<file path="src/rtl/svc_sram_cmd_arb.sv">
// svc_sram_cmd_arb
// Shares one SRAM command port between a read command stream and a write
// command stream. Sticky round-robin with a bounded burst: the side that won
// last keeps winning while it stays valid, until it has taken MAX_BURST
// grants in a row with the other side waiting. The SRAM command port is
// driven straight from flops.
//
// Handshake rule, all three ports: a transfer happens on a rising edge where
// valid && ready are both 1. A source holds valid and its payload stable
// until accepted. Ready may depend on the other side's valid and on
// downstream ready, but never on the same side's payload. The output holds
// every field while sram_cmd_valid && !sram_cmd_ready.

module svc_sram_cmd_arb #(
  parameter int ADDR_WIDTH = 16,
  parameter int DATA_WIDTH = 16,
  parameter int ID_WIDTH   = 4,
  parameter int STRB_WIDTH = DATA_WIDTH / 8,
  parameter int MAX_BURST  = 4
) (
  input  logic                  clk,
  input  logic                  rst,

  input  logic                  wr_cmd_valid,
  output logic                  wr_cmd_ready,
  input  logic [ADDR_WIDTH-1:0] wr_cmd_addr,
  input  logic [DATA_WIDTH-1:0] wr_cmd_data,
  input  logic [STRB_WIDTH-1:0] wr_cmd_strb,

  input  logic                  rd_cmd_valid,
  output logic                  rd_cmd_ready,
  input  logic [ID_WIDTH-1:0]   rd_cmd_id,
  input  logic [ADDR_WIDTH-1:0] rd_cmd_addr,

  output logic                  sram_cmd_valid,
  input  logic                  sram_cmd_ready,
  output logic [ID_WIDTH-1:0]   sram_cmd_id,
  output logic [ADDR_WIDTH-1:0] sram_cmd_addr,
  output logic                  sram_cmd_wr_en,
  output logic [DATA_WIDTH-1:0] sram_cmd_wr_data,
  output logic [STRB_WIDTH-1:0] sram_cmd_wr_strb
);

  // Which side owns the current burst.
  typedef enum logic {
    SIDE_RD = 1'b0,
    SIDE_WR = 1'b1
  } side_e;

  // The burst counter saturates at MAX_BURST, so it needs to hold that value.
  localparam int CNT_W = (MAX_BURST < 1) ? 1 : $clog2(MAX_BURST + 1);
  localparam logic [CNT_W-1:0] CNT_MAX = CNT_W'(MAX_BURST);
  localparam logic [CNT_W-1:0] CNT_ONE = CNT_W'(1);

  side_e            last_grant_q;
  side_e            last_grant_d;
  logic [CNT_W-1:0] burst_cnt_q;
  logic [CNT_W-1:0] burst_cnt_d;

  logic             out_free;
  logic             grant_wr;
  logic             grant_rd;
  logic             any_grant;
  side_e            grant_side;

  // The output slot can take a new command when empty or draining this cycle.
  assign out_free = !sram_cmd_valid || sram_cmd_ready;

  // Arbitration: sticky to the last winner until its burst budget is spent.
  always_comb begin
    grant_wr = 1'b0;
    grant_rd = 1'b0;
    if (out_free) begin
      if (wr_cmd_valid && rd_cmd_valid) begin
        if (burst_cnt_q < CNT_MAX) begin
          if (last_grant_q == SIDE_WR) begin
            grant_wr = 1'b1;
          end else begin
            grant_rd = 1'b1;
          end
        end else begin
          if (last_grant_q == SIDE_WR) begin
            grant_rd = 1'b1;
          end else begin
            grant_wr = 1'b1;
          end
        end
      end else if (wr_cmd_valid) begin
        grant_wr = 1'b1;
      end else if (rd_cmd_valid) begin
        grant_rd = 1'b1;
      end
    end
  end

  // A grant is only ever issued to a valid side, so ready == grant.
  assign wr_cmd_ready = grant_wr;
  assign rd_cmd_ready = grant_rd;
  assign any_grant    = grant_wr || grant_rd;
  assign grant_side   = grant_wr ? SIDE_WR : SIDE_RD;

  // Burst bookkeeping: extend the run on a repeat winner, restart on a switch.
  // Idle cycles leave both fields untouched.
  always_comb begin
    last_grant_d = last_grant_q;
    burst_cnt_d  = burst_cnt_q;
    if (any_grant) begin
      if (grant_side == last_grant_q) begin
        if (burst_cnt_q >= CNT_MAX) begin
          burst_cnt_d = CNT_MAX;
        end else begin
          burst_cnt_d = burst_cnt_q + CNT_ONE;
        end
      end else begin
        last_grant_d = grant_side;
        burst_cnt_d  = CNT_ONE;
      end
    end
  end

  // Arbitration state register; reset favours the read side first.
  always_ff @(posedge clk) begin
    if (rst) begin
      last_grant_q <= SIDE_RD;
      burst_cnt_q  <= '0;
    end else begin
      last_grant_q <= last_grant_d;
      burst_cnt_q  <= burst_cnt_d;
    end
  end

  // Output command register: load the winner, drain on downstream accept,
  // otherwise hold. Reads carry zero data/strobes, writes carry zero id.
  always_ff @(posedge clk) begin
    if (rst) begin
      sram_cmd_valid   <= 1'b0;
      sram_cmd_id      <= '0;
      sram_cmd_addr    <= '0;
      sram_cmd_wr_en   <= 1'b0;
      sram_cmd_wr_data <= '0;
      sram_cmd_wr_strb <= '0;
    end else if (grant_wr) begin
      sram_cmd_valid   <= 1'b1;
      sram_cmd_id      <= '0;
      sram_cmd_addr    <= wr_cmd_addr;
      sram_cmd_wr_en   <= 1'b1;
      sram_cmd_wr_data <= wr_cmd_data;
      sram_cmd_wr_strb <= wr_cmd_strb;
    end else if (grant_rd) begin
      sram_cmd_valid   <= 1'b1;
      sram_cmd_id      <= rd_cmd_id;
      sram_cmd_addr    <= rd_cmd_addr;
      sram_cmd_wr_en   <= 1'b0;
      sram_cmd_wr_data <= '0;
      sram_cmd_wr_strb <= '0;
    end else if (sram_cmd_ready) begin
      sram_cmd_valid   <= 1'b0;
    end
  end

endmodule
</file>
<file path="config.mk">
export PLATFORM = asap7
export DESIGN_NAME = svc_sram_cmd_arb
export DESIGN_NICKNAME = d
export VERILOG_FILES = /design/src/rtl/svc_sram_cmd_arb.sv
export SDC_FILE = /design/constraint.sdc
export NUM_CORES = 1
export LEC_CHECK = 0
export BUFFER_PORTS_ARGS = -buffer_cell BUFx2_ASAP7_75t_R
export CAP_MARGIN = 15
export CORE_MARGIN = 1.2
export CORE_UTILIZATION = 49
export CORNER = TC
export CTS_BUF_LIST = BUFx8_ASAP7_75t_R BUFx16f_ASAP7_75t_R
export CTS_CLUSTER_SIZE = 30
export DETAILED_ROUTE_END_ITERATION = 8
export PLACE_DENSITY = 0.78
export SLEW_MARGIN = 20
export SYNTH_ARGS = -nofsm -noshare
export SYNTH_HDL_FRONTEND = slang
export SYNTH_SLANG_ARGS = --single-unit
export TNS_END_PERCENT = 1
</file>
<file path="constraint.sdc">
# times in ps, capacitances in fF
create_clock -name clk -period 280 [get_ports clk]
set_clock_uncertainty 5 [all_clocks]
set_input_delay 42 -clock clk [delete_from_list [all_inputs] [get_ports clk]]
set_output_delay 42 -clock clk [all_outputs]
set_load 2 [all_outputs]
</file>
==> impl_results.html, run 1 <==
<table>
<tr><th>Metric</th><th>Value</th></tr>
<tr><th colspan="2">Floorplanning</th></tr>
<tr><td>Chip width</td><td>10.34 µm</td></tr>
<tr><td>Standard cell core area</td><td>59.60 µm²</td></tr>
<tr><td>Starting density of the core</td><td>51.88%</td></tr>
<tr><td>Die Span Y</td><td>10.34 µm</td></tr>
<tr><td>Total number of placement rows</td><td>28</td></tr>
<tr><td>Number of I/O pins</td><td>101</td></tr>
<tr><td>Die outline area</td><td>107.0 µm²</td></tr>
<tr><th colspan="2">Yosys</th></tr>
<tr><td>Area share of the largest cell type after synthesis</td><td>41.49%</td></tr>
<tr><td>Cell taking the most area after synthesis</td><td>DFFHQNx1_ASAP7_75t_R</td></tr>
<tr><td>Avg Cell Area, Syn</td><td>0.1273 µm²</td></tr>
<tr><td>Synth cell types</td><td>26</td></tr>
<tr><td>Post-synth design cell area</td><td>30.92 µm²</td></tr>
<tr><td>Syn. warnings</td><td>1</td></tr>
<tr><td>Count of state elements after synthesis</td><td>44</td></tr>
<tr><td>Most area-consuming cells after synthesis</td><td>DFFHQNx1_ASAP7_75t_R (41%), OR3x1_ASAP7_75t_R (9.6%), AOI22x1_ASAP7_75t_R (8.5%), AOI21x1_ASAP7_75t_R (7.2%), INVx1_ASAP7_75t_R (6.5%)</td></tr>
<tr><td>Synthesized instance count</td><td>243</td></tr>
<tr><td>Fraction of the yosys area taken by sequential cells</td><td>41.49%</td></tr>
<tr><td>Number of nets in the synthesized netlist</td><td>302</td></tr>
<tr><th colspan="2">Clock tree</th></tr>
<tr><td>Root Buffer</td><td>BUFx8_ASAP7_75t_R</td></tr>
<tr><td>Clock net sink count</td><td>44</td></tr>
<tr><td>Clock latency reported for the late side of the worst-skew pair</td><td>48 ps</td></tr>
<tr><td>Clk pin slew, worst setup/hold paths</td><td>17 ps</td></tr>
<tr><td>Maximum level of the CTS H-tree</td><td>2</td></tr>
<tr><td>Count of hold-fix buffers inserted at cts</td><td>0</td></tr>
<tr><td>Maximum count of clock buffers along a single path</td><td>2</td></tr>
<tr><td>TritonCTS clock tree</td><td>done</td></tr>
<tr><td>Number of buffers created by CTS</td><td>5</td></tr>
<tr><th colspan="2">Setup path</th></tr>
<tr><td>Peak fanout along the critical path</td><td>5</td></tr>
<tr><td>Launching element type of the critical path</td><td>flip-flop</td></tr>
<tr><td>R2R Setup Slk</td><td>41 ps</td></tr>
<tr><td>Worst endpoint data arrival time</td><td>226 ps</td></tr>
<tr><td>Worst r2r src</td><td>burst_cnt_q[2]</td></tr>
<tr><td>Type of element capturing the critical path</td><td>output pin</td></tr>
<tr><td>Critical path type</td><td>reg -&gt; out</td></tr>
<tr><td>Slowest cell on crit path</td><td>DFFHQNx1_ASAP7_75t_R</td></tr>
<tr><td>Critical Path Max Stage Delay</td><td>61 ps</td></tr>
<tr><td>Number of cells on the worst reg-to-reg path</td><td>6</td></tr>
<tr><td>Cells along the critical path</td><td>OR2x2 &gt; NAND2x1 &gt; AO21x2 &gt; INVx2 &gt; BUFx2</td></tr>
<tr><td>Critical path data required time</td><td>233 ps</td></tr>
<tr><td>Worst reg2reg path endpoint</td><td>burst_cnt_q[1]</td></tr>
<tr><th colspan="2">Cells and area</th></tr>
<tr><td>Number of inserted filler cells in the final layout</td><td>367</td></tr>
<tr><td>Post-Layout Inst Area</td><td>40.23 µm²</td></tr>
<tr><td>Fraction of final layout cells with drive strength greater than 1</td><td>43.27%</td></tr>
<tr><td>Final antenna diode count</td><td>0</td></tr>
<tr><td>Synth-to-layout area growth</td><td>30.08%</td></tr>
<tr><td>Commonest non-fill, non-tap cells in the layout</td><td>BUFx2_ASAP7_75t_R (100), INVx1_ASAP7_75t_R (45), DFFHQNx1_ASAP7_75t_R (44)</td></tr>
<tr><td>Number of cells in the finished layout apart from fillers</td><td>398</td></tr>
<tr><td>Final net count</td><td>402</td></tr>
<tr><td>Most common cell after layout, fill and taps aside</td><td>BUFx2_ASAP7_75t_R</td></tr>
<tr><td>Post-Route Utilization</td><td>67.49%</td></tr>
<tr><th colspan="2">Place</th></tr>
<tr><td>Number of placed instances with taps included</td><td>389</td></tr>
<tr><td>DP Area</td><td>38.97 µm²</td></tr>
<tr><td>HPWL after DPL</td><td>499.4 µm</td></tr>
<tr><td>Worst setup timing slack at the placement stage</td><td>23.78 ps</td></tr>
<tr><td>Routability-driven placement congestion ratio</td><td>0.5318</td></tr>
<tr><td>Number of buffers added on ports</td><td>100</td></tr>
<tr><th colspan="2">Drt</th></tr>
<tr><td>Avg WL per Cell</td><td>1.643 µm</td></tr>
<tr><td>M2 layer wirelength in the final routing</td><td>234 µm</td></tr>
<tr><td>Post-route DRC violation count</td><td>0</td></tr>
<tr><td>Wire length reported by the detailed router</td><td>654 µm</td></tr>
<tr><td>First DRT Iteration DRCs</td><td>55</td></tr>
<tr><td>Vias</td><td>2411</td></tr>
<tr><td>Number of antenna-violating nets in the routed design</td><td>0</td></tr>
<tr><td>Wire length on M3</td><td>306 µm</td></tr>
<tr><td>Total iterations of the first detailed-routing run</td><td>4</td></tr>
<tr><td>Per-cell via count in the routed design</td><td>6.058</td></tr>
<tr><td>Routed length on M4</td><td>47 µm</td></tr>
<tr><th colspan="2">Global route</th></tr>
<tr><td>Largest net degree at the start of global routing</td><td>26</td></tr>
<tr><td>Via count of the first global-routing pass</td><td>2365</td></tr>
<tr><td>Overall fraction of global-route tracks in use</td><td>7.712%</td></tr>
<tr><td>Global-route wire length before repair</td><td>1.095 mm</td></tr>
<tr><td>Remaining global-route overflow</td><td>0</td></tr>
<tr><th colspan="2">Worst hold path</th></tr>
<tr><td>End point of the most critical hold path</td><td>sram_cmd_wr_data[13]</td></tr>
<tr><td>Launch point of the worst hold path</td><td>wr_cmd_data[13]</td></tr>
<tr><td>Type of the tightest min-delay check</td><td>in -&gt; reg</td></tr>
<tr><td>Hold Path Depth</td><td>3</td></tr>
<tr><th colspan="2">Timing</th></tr>
<tr><td>Period Utilization, post-route</td><td>97.54%</td></tr>
<tr><td>Slew @ Worst Pin</td><td>154.9 ps</td></tr>
<tr><td>Min Tclk post-route</td><td>273.1 ps</td></tr>
<tr><td>Slew margin rel.</td><td>51.58%</td></tr>
<tr><td>Unrepaired setup endpoints after global routing</td><td>no</td></tr>
<tr><td>Number of setup violations in the final report</td><td>0</td></tr>
<tr><td>Highest attainable clock frequency</td><td>3662 MHz</td></tr>
<tr><td>Setup TNS</td><td>0 ps</td></tr>
<tr><td>Fin. Hold Viols</td><td>0</td></tr>
<tr><td>Pins over their slew limit</td><td>0</td></tr>
<tr><td>Final worst slack</td><td>6.896 ps</td></tr>
<tr><td>Worst hold-check slack</td><td>9.257 ps</td></tr>
<tr><th colspan="2">Power and ir drop</th></tr>
<tr><td>Switching share of power</td><td>28.20%</td></tr>
<tr><td>Total power</td><td>0.4481 mW</td></tr>
<tr><td>Worst VDD drop</td><td>0.003968 V</td></tr>
<tr><td>Comb pwr share</td><td>25.4%</td></tr>
<tr><td>Switching power</td><td>0.1264 mW</td></tr>
<tr><td>Clock network power share</td><td>27.0%</td></tr>
<tr><td>Leak Pwr</td><td>33.92 nW</td></tr>
<tr><td>Internal Dissipation</td><td>0.3217 mW</td></tr>
<tr><td>Relative contribution of sequential cells to total power</td><td>47.6%</td></tr>
<tr><td>PD cells</td><td>11140 nW/µm²</td></tr>
<tr><th colspan="2">Status</th></tr>
<tr><td>Outcome</td><td>finished, final reports clean</td></tr>
<tr><th colspan="2">Run</th></tr>
<tr><td>Maximum capacitance violations</td><td>0</td></tr>
</table>
## sequential cells by signal, indices dropped and copies added, names as in the netlist
| signal | cells |
|---|---|
| burst_cnt_q | 3 |
| last_grant_q | 1 |
| sram_cmd_addr | 16 |
| sram_cmd_id | 4 |
| sram_cmd_valid | 1 |
| sram_cmd_wr_data | 16 |
| sram_cmd_wr_en | 1 |
| sram_cmd_wr_strb | 2 |
## worst max path at each step
stage | slack, ps | end | start | cells after the start
4_1_cts | 0.3 | rd_cmd_ready | sram_cmd_valid | 5
3_3_place_gp | 26 | sram_cmd_addr[5] | burst_cnt_q[2] | 5
5_1_grt | 0.07 | rd_cmd_ready | sram_cmd_valid | 5
3_5_place_dp | 24 | sram_cmd_addr[2] | burst_cnt_q[2] | 5
6_report | 7 | rd_cmd_ready | sram_cmd_valid | 5
2_1_floorplan | 44 | sram_cmd_addr[7] | last_grant_q | 7
## layout make-up
| type | count | area [µm²] | share of cell area [%] |
|---|---|---|---|
| timing repair inverter | 1 | 0.08748 | 0.2175 |
| tap | 56 | 1.633 | 4.059 |
| clock buffer | 5 | 0.8748 | 2.175 |
| multi-input combinational | 135 | 14.30 | 35.56 |
| timing repair buffer | 109 | 8.252 | 20.51 |
| sequential | 44 | 12.83 | 31.90 |
| inverter | 47 | 2.172 | 5.401 |
| clock inverter | 1 | 0.07290 | 0.1812 |
## synthesized netlist by cell type (all sizes together)
master	instances
OA211	4
OA31	1
OR2	5
DFFHQN	44
OAI21	2
AOI22	18
NAND2	2
OR5	1
OA22	1
BUF	17
OR3	34
AND2	2
OA21	4
AO21	3
AOI221	1
INV	47
XNOR2	1
AOI21	19
NOR2	21
AND3	16
## power groups by stage
| stage | Clock [mW] | Combinational (mW) | Sequential, mW |
|---|---|---|---|
| after floorplan | 0 | 0.0800 | 0.219 |
| after global placement | 0 | 0.112 | 0.219 |
| after detailed placement | 0 | 0.113 | 0.220 |
| after CTS | 0.122 | 0.115 | 0.214 |
| after global routing | 0.127 | 0.120 | 0.214 |
| final | 0.121 | 0.114 | 0.213 |
## cell families after synthesis
kind of cell / share of synthesized area [%]
xor gates and xnor gates: 0.5658
and+or+nand+nor: 23.67
buffers and inverters: 12.35
DFF: 41.49
AOI/OAI and AO/OA: 21.92
## timing repair
action	in CTS	in global routing
cloned	1	0
endpoints found under the setup margin	2	1
pin swaps	0	1
setup buffers	2	0
gates resized for setup	2	1
## worst max-delay path: cells and delay by family (launching register included)
family	cells	cell delay, ps
AOI/OAI and AO/OA	1	32
DFF	1	61
and+or+nand+nor	2	43
buffers and inverters	2	39
## layer usage
layer  vias up  part of all wire, %  global-route usage [%]
M4          67                  7.2                   2.403
M7           -                    0                       0
M1         993                    -                       -
M3         143                   47                   14.58
M5           0                  9.9                   4.941
M6           0                    0                       0
M2        1208                   36                   15.97
Note: power is estimated with default switching activity, not from simulation.
==> inputs of run 2 (changes only) <==
--- a/config.mk
+++ b/config.mk
@@ -5,10 +5,11 @@
 export SDC_FILE = /design/constraint.sdc
 export NUM_CORES = 1
 export LEC_CHECK = 0
+export ABC_AREA = 1
 export BUFFER_PORTS_ARGS = -buffer_cell BUFx2_ASAP7_75t_R
 export CAP_MARGIN = 15
 export CORE_MARGIN = 1.2
-export CORE_UTILIZATION = 49
+export CORE_UTILIZATION = 50
 export CORNER = TC
 export CTS_BUF_LIST = BUFx8_ASAP7_75t_R BUFx16f_ASAP7_75t_R
 export CTS_CLUSTER_SIZE = 30
==> impl_results.html, run 2 <==
<table>
<tr><th>Metric</th><th>Value</th></tr>
<tr><th colspan="2">Status</th></tr>
<tr><td>Outcome</td><td>finished, final reports clean</td></tr>
<tr><th colspan="2">Floorplanning</th></tr>
<tr><td>Die outline area</td><td>110.4 µm² (+3.1%)</td></tr>
<tr><td>Chip width</td><td>10.51 µm (+1.6%)</td></tr>
<tr><td>Starting density of the core</td><td>52.14% (+0.26 points)</td></tr>
<tr><td>Standard cell core area</td><td>63.00 µm² (+5.7%)</td></tr>
<tr><td>Number of I/O pins</td><td>101 (unchanged)</td></tr>
<tr><td>Total number of placement rows</td><td>29 (+3.6%)</td></tr>
<tr><td>Die Span Y</td><td>10.51 µm (+1.6%)</td></tr>
<tr><th colspan="2">Timing</th></tr>
<tr><td>Number of setup violations in the final report</td><td>0 (unchanged)</td></tr>
<tr><td>Highest attainable clock frequency</td><td>3712 MHz (+1.4%)</td></tr>
<tr><td>Period Utilization, post-route</td><td>96.22% (-1.3 points)</td></tr>
<tr><td>Setup TNS</td><td>0 ps (unchanged)</td></tr>
<tr><td>Slew margin rel.</td><td>75.67% (+24 points)</td></tr>
<tr><td>Pins over their slew limit</td><td>0 (unchanged)</td></tr>
<tr><td>Min Tclk post-route</td><td>269.4 ps (-3.684 ps)</td></tr>
<tr><td>Fin. Hold Viols</td><td>0 (unchanged)</td></tr>
<tr><td>Slew @ Worst Pin</td><td>77.85 ps (-77.09 ps)</td></tr>
<tr><td>Worst hold-check slack</td><td>10.51 ps (+1.255 ps)</td></tr>
<tr><td>Unrepaired setup endpoints after global routing</td><td>no</td></tr>
<tr><th colspan="2">Clock tree</th></tr>
<tr><td>Clock net sink count</td><td>44 (unchanged)</td></tr>
<tr><td>Root Buffer</td><td>BUFx8_ASAP7_75t_R</td></tr>
<tr><td>Number of buffers created by CTS</td><td>5 (unchanged)</td></tr>
<tr><td>Maximum count of clock buffers along a single path</td><td>2 (unchanged)</td></tr>
<tr><td>TritonCTS clock tree</td><td>done</td></tr>
<tr><td>Count of hold-fix buffers inserted at cts</td><td>0 (unchanged)</td></tr>
<tr><td>Maximum level of the CTS H-tree</td><td>2 (unchanged)</td></tr>
<tr><td>Clk pin slew, worst setup/hold paths</td><td>17 ps (about the same)</td></tr>
<tr><td>Clock latency reported for the late side of the worst-skew pair</td><td>48 ps (about the same)</td></tr>
<tr><th colspan="2">Drt</th></tr>
<tr><td>Avg WL per Cell</td><td>1.430 µm (-13%)</td></tr>
<tr><td>Number of antenna-violating nets in the routed design</td><td>0 (unchanged)</td></tr>
<tr><td>Wire length reported by the detailed router</td><td>639 µm (-2.3%)</td></tr>
<tr><td>Vias</td><td>2482 (+2.9%)</td></tr>
<tr><td>Post-route DRC violation count</td><td>0 (unchanged)</td></tr>
<tr><td>First DRT Iteration DRCs</td><td>27 (-51%)</td></tr>
<tr><td>Total iterations of the first detailed-routing run</td><td>2 (-2)</td></tr>
<tr><td>Per-cell via count in the routed design</td><td>5.553 (-8.3%)</td></tr>
<tr><th colspan="2">Yosys</th></tr>
<tr><td>Most used flip-flop cell after synthesis</td><td>DFFHQNx1_ASAP7_75t_R</td></tr>
<tr><td>Synth cell types</td><td>18 (-31%)</td></tr>
<tr><td>Cell taking the most area after synthesis</td><td>DFFHQNx1_ASAP7_75t_R</td></tr>
<tr><td>Synthesized instance count</td><td>286 (+18%)</td></tr>
<tr><td>Avg Cell Area, Syn</td><td>0.1149 µm² (-9.7%)</td></tr>
<tr><td>Share of synthesized flip-flops with an asynchronous set or reset</td><td>0% (unchanged)</td></tr>
<tr><td>Count of state elements after synthesis</td><td>44 (unchanged)</td></tr>
<tr><td>Most common cell in the synthesized netlist</td><td>INVx1_ASAP7_75t_R</td></tr>
<tr><td>Area share of the largest cell type after synthesis</td><td>39.06% (-2.4 points)</td></tr>
<tr><td>Most area-consuming cells after synthesis</td><td>DFFHQNx1_ASAP7_75t_R (39%), AND2x2_ASAP7_75t_R (10%), AO21x1_ASAP7_75t_R (9.6%), AOI21x1_ASAP7_75t_R (9.6%), INVx1_ASAP7_75t_R (8.5%)</td></tr>
<tr><td>Top cells by count, synth</td><td>INVx1_ASAP7_75t_R (64), DFFHQNx1_ASAP7_75t_R (44), AND2x2_ASAP7_75t_R (39), AO21x1_ASAP7_75t_R (36)</td></tr>
<tr><td>Syn. warnings</td><td>1 (unchanged)</td></tr>
<tr><td>Number of nets in the synthesized netlist</td><td>345 (+14%)</td></tr>
<tr><td>Fraction of the yosys area taken by sequential cells</td><td>39.06% (-2.4 points)</td></tr>
<tr><td>Post-synth design cell area</td><td>32.85 µm² (+6.2%)</td></tr>
<tr><th colspan="2">Cells and area</th></tr>
<tr><td>Commonest non-fill, non-tap cells in the layout</td><td>BUFx2_ASAP7_75t_R (100), INVx1_ASAP7_75t_R (66), DFFHQNx1_ASAP7_75t_R (44)</td></tr>
<tr><td>Number of inserted filler cells in the final layout</td><td>376 (+2.5%)</td></tr>
<tr><td>Most common cell after layout, fill and taps aside</td><td>BUFx2_ASAP7_75t_R</td></tr>
<tr><td>Reg area</td><td>12.83 µm² (unchanged)</td></tr>
<tr><td>Final net count</td><td>447 (+11%)</td></tr>
<tr><td>Synth-to-layout area growth</td><td>29.74%</td></tr>
<tr><td>Leading registers by flop count</td><td>sram_cmd_addr x16, sram_cmd_wr_data x16, sram_cmd_id x4</td></tr>
<tr><td>Post-Layout Inst Area</td><td>42.62 µm² (+5.9%)</td></tr>
<tr><td>Area occupied by multi-input gates</td><td>15.82 µm² (+11%)</td></tr>
<tr><td>Final antenna diode count</td><td>0 (unchanged)</td></tr>
<tr><td>Fraction of final layout cells with drive strength greater than 1</td><td>41.39% (-1.9 points)</td></tr>
<tr><th colspan="2">Setup path</th></tr>
<tr><td>Worst r2r src</td><td>sram_cmd_valid</td></tr>
<tr><td>Critical path depth</td><td>4 (-1)</td></tr>
<tr><td>Worst endpoint data arrival time</td><td>222 ps (-4 ps)</td></tr>
<tr><td>Worst reg2reg path endpoint</td><td>sram_cmd_addr[0]</td></tr>
<tr><td>CP endpoint</td><td>rd_cmd_ready</td></tr>
<tr><td>Peak fanout along the critical path</td><td>6 (+1)</td></tr>
<tr><td>Critical Path Max Stage Delay</td><td>65 ps (+3 ps)</td></tr>
<tr><td>R2R Setup Slk</td><td>32 ps (-9 ps)</td></tr>
<tr><td>Critical path type</td><td>reg -&gt; out</td></tr>
<tr><td>Critical path startpoint</td><td>sram_cmd_valid</td></tr>
<tr><td>Worst path top cell family by delay</td><td>flip-flops</td></tr>
<tr><td>Slowest cell on crit path</td><td>DFFHQNx1_ASAP7_75t_R</td></tr>
<tr><td>Cells along the critical path</td><td>INVx2 &gt; AO21x1 &gt; AOI21x1 &gt; BUFx2</td></tr>
<tr><td>Critical path data required time</td><td>233 ps (about the same)</td></tr>
<tr><td>CP bufs+invs</td><td>2 (unchanged)</td></tr>
<tr><td>Launching element type of the critical path</td><td>flip-flop</td></tr>
<tr><td>Type of element capturing the critical path</td><td>output pin</td></tr>
<tr><td>Number of cells on the worst reg-to-reg path</td><td>7 (+1)</td></tr>
<tr><th colspan="2">Global route</th></tr>
<tr><td>Remaining global-route overflow</td><td>0 (unchanged)</td></tr>
<tr><td>Via count of the first global-routing pass</td><td>2551 (+7.9%)</td></tr>
<tr><td>Overall fraction of global-route tracks in use</td><td>7.193% (-0.52 points)</td></tr>
<tr><td>Largest net degree at the start of global routing</td><td>34 (+31%)</td></tr>
<tr><td>Global-route wire length before repair</td><td>1.055 mm (-3.7%)</td></tr>
<tr><th colspan="2">Place</th></tr>
<tr><td>HPWL after DPL</td><td>497.6 µm (-0.36%)</td></tr>
<tr><td>DP Area</td><td>41.33 µm² (+6.1%)</td></tr>
<tr><td>Routability-driven placement congestion ratio</td><td>0.5222 (-1.8%)</td></tr>
<tr><td>Number of buffers added on ports</td><td>100 (unchanged)</td></tr>
<tr><th colspan="2">Power and ir drop</th></tr>
<tr><td>Relative contribution of sequential cells to total power</td><td>46.8% (-0.8 points)</td></tr>
<tr><td>Worst VDD drop</td><td>0.003332 V (-16%)</td></tr>
<tr><td>Switching power</td><td>0.1316 mW (+4.2%)</td></tr>
<tr><td>PD cells</td><td>10580 nW/µm² (-5.0%)</td></tr>
<tr><td>Comb pwr share</td><td>25.3% (about the same)</td></tr>
<tr><td>Clock network power share</td><td>27.9% (+0.9 points)</td></tr>
<tr><td>Switching share of power</td><td>29.20% (+1.0 points)</td></tr>
<tr><td>Leak Pwr</td><td>37.21 nW (+9.7%)</td></tr>
<tr><td>Internal Dissipation</td><td>0.3191 mW (-0.79%)</td></tr>
<tr><th colspan="2">Run</th></tr>
<tr><td>Maximum capacitance violations</td><td>0 (unchanged)</td></tr>
<tr><th colspan="2">Worst hold path</th></tr>
<tr><td>Type of the tightest min-delay check</td><td>in -&gt; reg</td></tr>
</table>
## run 2: changes by cell type after synthesis, moves of 4 or more
cell | previous run | this run
NOR2x1_ASAP7_75t_R | 20 | 2
OA211x2_ASAP7_75t_R | 4 | 0
INVx1_ASAP7_75t_R | 46 | 64
AND3x1_ASAP7_75t_R | 6 | 0
AND3x2_ASAP7_75t_R | 10 | 0
NAND2x1_ASAP7_75t_R | 2 | 27
OR3x1_ASAP7_75t_R | 34 | 0
OR2x2_ASAP7_75t_R | 5 | 0
AO21x1_ASAP7_75t_R | 3 | 36
AND2x2_ASAP7_75t_R | 2 | 39
AOI21x1_ASAP7_75t_R | 19 | 27
AOI22x1_ASAP7_75t_R | 18 | 0
OAI21x1_ASAP7_75t_R | 2 | 22
## run 2: layer usage
| metal | wire length (µm) | track usage, % | vias up | share of wire, % |
|---|---|---|---|---|
| M2 | 247 | 14.63 | 1222 | 39 |
| M4 | 83 | 4.640 | 45 | 13 |
| M7 | 0 | 0 | - | 0 |
| M3 | 267 | 13.07 | 145 | 42 |
| M1 | - | - | 1070 | - |
| M5 | 41 | 3.145 | 0 | 6.4 |
| M6 | 0 | 0 | 0 | 0 |
## run 2: per-stage QoR
step / power [mW] / instances / setup WS (ps) / utilization [%]
after detailed placement: 0.3307 / 436 / 35.03 / 65.61
after global routing: 0.4653 / 447 / 2.415 / 67.65
after floorplan: 0.2953 / 286 / 38.50 / -
after global placement: 0.3296 / 436 / 37.51 / 65.61
after CTS: 0.4534 / 445 / 2.550 / 67.37
final: 0.4508 / 447 / 10.58 / 67.65
## run 2: power groups by stage
stage	Clock [mW]	Combinational, mW	Sequential, mW
2_1_floorplan	0	0.0790	0.216
5_1_grt	0.133	0.121	0.211
4_1_cts	0.128	0.115	0.211
3_3_place_gp	0	0.113	0.217
6_report	0.126	0.114	0.211
3_5_place_dp	0	0.114	0.217
## run 2: cells by family after synthesis
kind of cell	Yosys count	share of synthesized area, %
AOI/OAI and AO/OA	89	28.58
xor gates and xnor gates	1	0.5326
buffers and inverters	82	12.78
DFF	44	39.06
and+or+nand+nor	70	19.04
## run 2: timing repair
action,CTS,global route
gates resized for setup,1,0
endpoints found under the setup margin,1,1
setup buffers,0,2
gates cloned,1,0
## run 2: worst min-delay path: cells and delay by family
| family | cells | cell delay (ps) |
|---|---|---|
| AO/OA/AOI/OAI | 2 | 20 |
| buffers and inverters | 1 | 16 |
## run 2: layout make-up
type | instances | share of cell area, %
Clock buffer | 5 | 2.053
Clock inverter | 3 | 0.4105
Multi-Input combinational cell | 160 | 37.12
Timing Repair inverter | 1 | 0.1026
Sequential cell | 44 | 30.11
Timing Repair Buffer | 109 | 19.23
Tap cell | 58 | 3.969
Inverter | 67 | 7.013
## run 2: worst min-delay path by stage
stage,startpoint,to,slack [ps],cells after the start
5_1_grt,wr_cmd_addr[15],sram_cmd_addr[15],10,3
6_report,wr_cmd_addr[0],sram_cmd_addr[0],11,3
3_3_place_gp,sram_cmd_addr[2],sram_cmd_addr[2],61,2
3_5_place_dp,sram_cmd_addr[13],sram_cmd_addr[13],61,2
2_1_floorplan,wr_cmd_addr[0],sram_cmd_addr[0],45,2
4_1_cts,wr_cmd_addr[14],sram_cmd_addr[14],10,3
==> inputs of run 3 (changes only) <==
==> constraint.sdc (replaced) <==
# times in ps, capacitances in fF
create_clock -name clk -period 280 [get_ports clk]
set_clock_uncertainty 5 [all_clocks]
set_input_delay 56 -clock clk [delete_from_list [all_inputs] [get_ports clk]]
set_output_delay 56 -clock clk [all_outputs]
set_load 2 [all_outputs]
==> impl_results.html, run 3 (synthesis results as in run 2) <==
<table>
<tr><th>Metric</th><th>Value</th></tr>
<tr><th colspan="2">Timing</th></tr>
<tr><td>Number of setup violations in the final report</td><td>0 (unchanged)</td></tr>
<tr><td>Fin. Hold Viols</td><td>0 (unchanged)</td></tr>
<tr><td>Slew @ Worst Pin</td><td>76.18 ps (-1.672 ps)</td></tr>
<tr><td>Slew margin rel.</td><td>76.20% (+0.52 points)</td></tr>
<tr><td>Setup TNS</td><td>0 ps (unchanged)</td></tr>
<tr><td>Highest attainable clock frequency</td><td>3779 MHz (+1.8%)</td></tr>
<tr><td>Min Tclk post-route</td><td>264.6 ps (-4.830 ps)</td></tr>
<tr><td>Period Utilization, post-route</td><td>94.50% (-1.7 points)</td></tr>
<tr><td>Worst hold-check slack</td><td>24.17 ps (+13.66 ps)</td></tr>
<tr><td>Unrepaired setup endpoints after global routing</td><td>no</td></tr>
<tr><td>Pins over their slew limit</td><td>0 (unchanged)</td></tr>
<tr><td>Final worst slack</td><td>15.41 ps (+4.831 ps)</td></tr>
<tr><th colspan="2">Power and ir drop</th></tr>
<tr><td>PD cells</td><td>10550 nW/µm² (-0.29%)</td></tr>
<tr><td>Switching share of power</td><td>29.20% (about the same)</td></tr>
<tr><td>Switching power</td><td>0.1322 mW (+0.41%)</td></tr>
<tr><td>Total power</td><td>0.4527 mW (+0.42%)</td></tr>
<tr><td>Relative contribution of sequential cells to total power</td><td>46.5% (-0.3 points)</td></tr>
<tr><td>Comb pwr share</td><td>25.7% (+0.4 points)</td></tr>
<tr><td>Internal Dissipation</td><td>0.3205 mW (+0.43%)</td></tr>
<tr><td>Worst VDD drop</td><td>0.003565 V (+7.0%)</td></tr>
<tr><td>Leak Pwr</td><td>37.66 nW (+1.2%)</td></tr>
<tr><td>Clock network power share</td><td>27.8% (about the same)</td></tr>
<tr><th colspan="2">Place</th></tr>
<tr><td>Routability-driven placement congestion ratio</td><td>0.5239 (+0.33%)</td></tr>
<tr><td>DP Area</td><td>41.60 µm² (+0.63%)</td></tr>
<tr><td>Number of placed instances with taps included</td><td>439 (+0.69%)</td></tr>
<tr><td>Number of buffers added on ports</td><td>100 (unchanged)</td></tr>
<tr><td>Worst setup timing slack at the placement stage</td><td>20.95 ps (-14.08 ps)</td></tr>
<tr><td>HPWL after DPL</td><td>511.6 µm (+2.8%)</td></tr>
<tr><th colspan="2">Drt</th></tr>
<tr><td>Post-route DRC violation count</td><td>0 (unchanged)</td></tr>
<tr><td>Per-cell via count in the routed design</td><td>5.553 (about the same)</td></tr>
<tr><td>Number of antenna-violating nets in the routed design</td><td>0 (unchanged)</td></tr>
<tr><td>Wire length reported by the detailed router</td><td>648 µm (+1.4%)</td></tr>
<tr><td>First DRT Iteration DRCs</td><td>38 (+41%)</td></tr>
<tr><td>Avg WL per Cell</td><td>1.440 µm (+0.73%)</td></tr>
<tr><td>Vias</td><td>2499 (+0.68%)</td></tr>
<tr><td>Total iterations of the first detailed-routing run</td><td>2 (unchanged)</td></tr>
<tr><th colspan="2">Floorplanning</th></tr>
<tr><td>Starting density of the core</td><td>52.14% (unchanged)</td></tr>
<tr><td>Chip width</td><td>10.51 µm (unchanged)</td></tr>
<tr><td>Number of I/O pins</td><td>101 (unchanged)</td></tr>
<tr><td>Total number of placement rows</td><td>29 (unchanged)</td></tr>
<tr><td>Standard cell core area</td><td>63.00 µm² (unchanged)</td></tr>
<tr><td>Die Span Y</td><td>10.51 µm (unchanged)</td></tr>
<tr><td>Die outline area</td><td>110.4 µm² (unchanged)</td></tr>
<tr><th colspan="2">Setup path</th></tr>
<tr><td>Critical path data required time</td><td>219 ps (-14 ps)</td></tr>
<tr><td>Critical Path Max Stage Delay</td><td>60 ps (-5 ps)</td></tr>
<tr><td>Cells along the critical path</td><td>XOR2x1 &gt; OAI21x1 &gt; INVx3 &gt; BUFx2</td></tr>
<tr><td>Type of element capturing the critical path</td><td>output pin</td></tr>
<tr><td>Critical path type</td><td>reg -&gt; out</td></tr>
<tr><td>Peak fanout along the critical path</td><td>2 (-4)</td></tr>
<tr><td>Worst endpoint data arrival time</td><td>204 ps (-19 ps)</td></tr>
<tr><td>R2R Setup Slk</td><td>44 ps (+12 ps)</td></tr>
<tr><td>Launching element type of the critical path</td><td>flip-flop</td></tr>
<tr><td>Slowest cell on crit path</td><td>DFFHQNx1_ASAP7_75t_R</td></tr>
<tr><th colspan="2">Clock tree</th></tr>
<tr><td>Number of buffers created by CTS</td><td>5 (unchanged)</td></tr>
<tr><td>Maximum level of the CTS H-tree</td><td>2 (unchanged)</td></tr>
<tr><td>Clock net sink count</td><td>44 (unchanged)</td></tr>
<tr><td>Clk pin slew, worst setup/hold paths</td><td>17 ps (about the same)</td></tr>
<tr><td>Maximum count of clock buffers along a single path</td><td>2 (unchanged)</td></tr>
<tr><td>Root Buffer</td><td>BUFx8_ASAP7_75t_R</td></tr>
<tr><td>TritonCTS clock tree</td><td>done</td></tr>
<tr><td>Count of hold-fix buffers inserted at cts</td><td>0 (unchanged)</td></tr>
<tr><td>Clock latency reported for the late side of the worst-skew pair</td><td>48 ps (about the same)</td></tr>
<tr><th colspan="2">Cells and area</th></tr>
<tr><td>Post-Layout Inst Area</td><td>42.92 µm² (+0.72%)</td></tr>
<tr><td>Synth-to-layout area growth</td><td>30.67%</td></tr>
<tr><td>Number of inserted filler cells in the final layout</td><td>380 (+1.1%)</td></tr>
<tr><td>Final net count</td><td>450 (+0.67%)</td></tr>
<tr><td>Commonest non-fill, non-tap cells in the layout</td><td>BUFx2_ASAP7_75t_R (100), INVx1_ASAP7_75t_R (65), DFFHQNx1_ASAP7_75t_R (44)</td></tr>
<tr><td>Leading registers by flop count</td><td>sram_cmd_addr x16, sram_cmd_wr_data x16, sram_cmd_id x4</td></tr>
<tr><td>Area occupied by multi-input gates</td><td>15.82 µm² (unchanged)</td></tr>
<tr><td>Most common cell after layout, fill and taps aside</td><td>BUFx2_ASAP7_75t_R</td></tr>
<tr><td>Reg area</td><td>12.83 µm² (unchanged)</td></tr>
<tr><td>Post-Route Utilization</td><td>68.13% (+0.49 points)</td></tr>
<tr><td>Number of cells in the finished layout apart from fillers</td><td>450 (+0.67%)</td></tr>
<tr><td>Fraction of final layout cells with drive strength greater than 1</td><td>42.09% (+0.70 points)</td></tr>
<tr><td>Final antenna diode count</td><td>0 (unchanged)</td></tr>
<tr><th colspan="2">Global route</th></tr>
<tr><td>Overall fraction of global-route tracks in use</td><td>7.445% (+0.25 points)</td></tr>
<tr><td>Global-route wire length before repair</td><td>1.086 mm (+2.9%)</td></tr>
<tr><td>Via count of the first global-routing pass</td><td>2582 (+1.2%)</td></tr>
<tr><td>Largest net degree at the start of global routing</td><td>34 (unchanged)</td></tr>
<tr><td>Remaining global-route overflow</td><td>0 (unchanged)</td></tr>
<tr><th colspan="2">Worst hold path</th></tr>
<tr><td>Type of the tightest min-delay check</td><td>in -&gt; reg</td></tr>
<tr><th colspan="2">Status</th></tr>
<tr><td>Outcome</td><td>finished, final reports clean</td></tr>
<tr><th colspan="2">Run</th></tr>
<tr><td>Maximum capacitance violations</td><td>0 (unchanged)</td></tr>
</table>
run 3: cell types whose count changed in the layout (fill, tap and decap cells not counted):
cell,change
BUFx3_ASAP7_75t_R,+4
INVx1_ASAP7_75t_R,-1
run 3: what timing repair did:
action	4_1_cts	5_1_grt
setup buffers	3	0
setup endpoints to repair	1	0
gates resized for setup	1	0
run 3: path summary, 6_finish.rpt:
check | startpoint | end | depth (start not counted)
max reg2reg | last_grant_q | sram_cmd_addr[14] | 6
max | last_grant_q | wr_cmd_ready | 4
min | wr_cmd_addr[0] | sram_cmd_addr[0] | 3
min reg2reg | sram_cmd_addr[0] | sram_cmd_addr[0] | 2
run 3: final cells by class:
cell class | instances | share of cell area (%)
Timing Repair Buffer | 113 | 19.90
Clock buffer | 5 | 2.038
Inverter | 67 | 6.963
Sequential cell | 44 | 29.89
Clock inverter | 3 | 0.4076
Multi-Input combinational cell | 160 | 36.85
Tap cell | 58 | 3.940
run 3: power by group through the flow:
| stage | clock, mW | sequential (mW) | combinational [mW] |
|---|---|---|---|
| final | 0.126 | 0.210 | 0.116 |
| after global routing | 0.133 | 0.211 | 0.123 |
| after CTS | 0.127 | 0.211 | 0.118 |
| after detailed placement | 0 | 0.217 | 0.115 |
| after global placement | 0 | 0.217 | 0.114 |
| after floorplan | 0 | 0.216 | 0.0790 |
run 3: critical path, delay by kind of cell, from the launching register on:
kind                      cells  cell delay [ps]
AOI/OAI and AO/OA             1               26
xor gates and xnor gates      1               35
buffers and inverters         2               34
DFF                           1               60
run 3: metal layers:
metal  wire length [µm]  track usage [%]
M2                  241            14.52
M3                  280            14.19
M4                   84            4.604
M5                   42            3.297
M6                    0                0
M7                    0                0
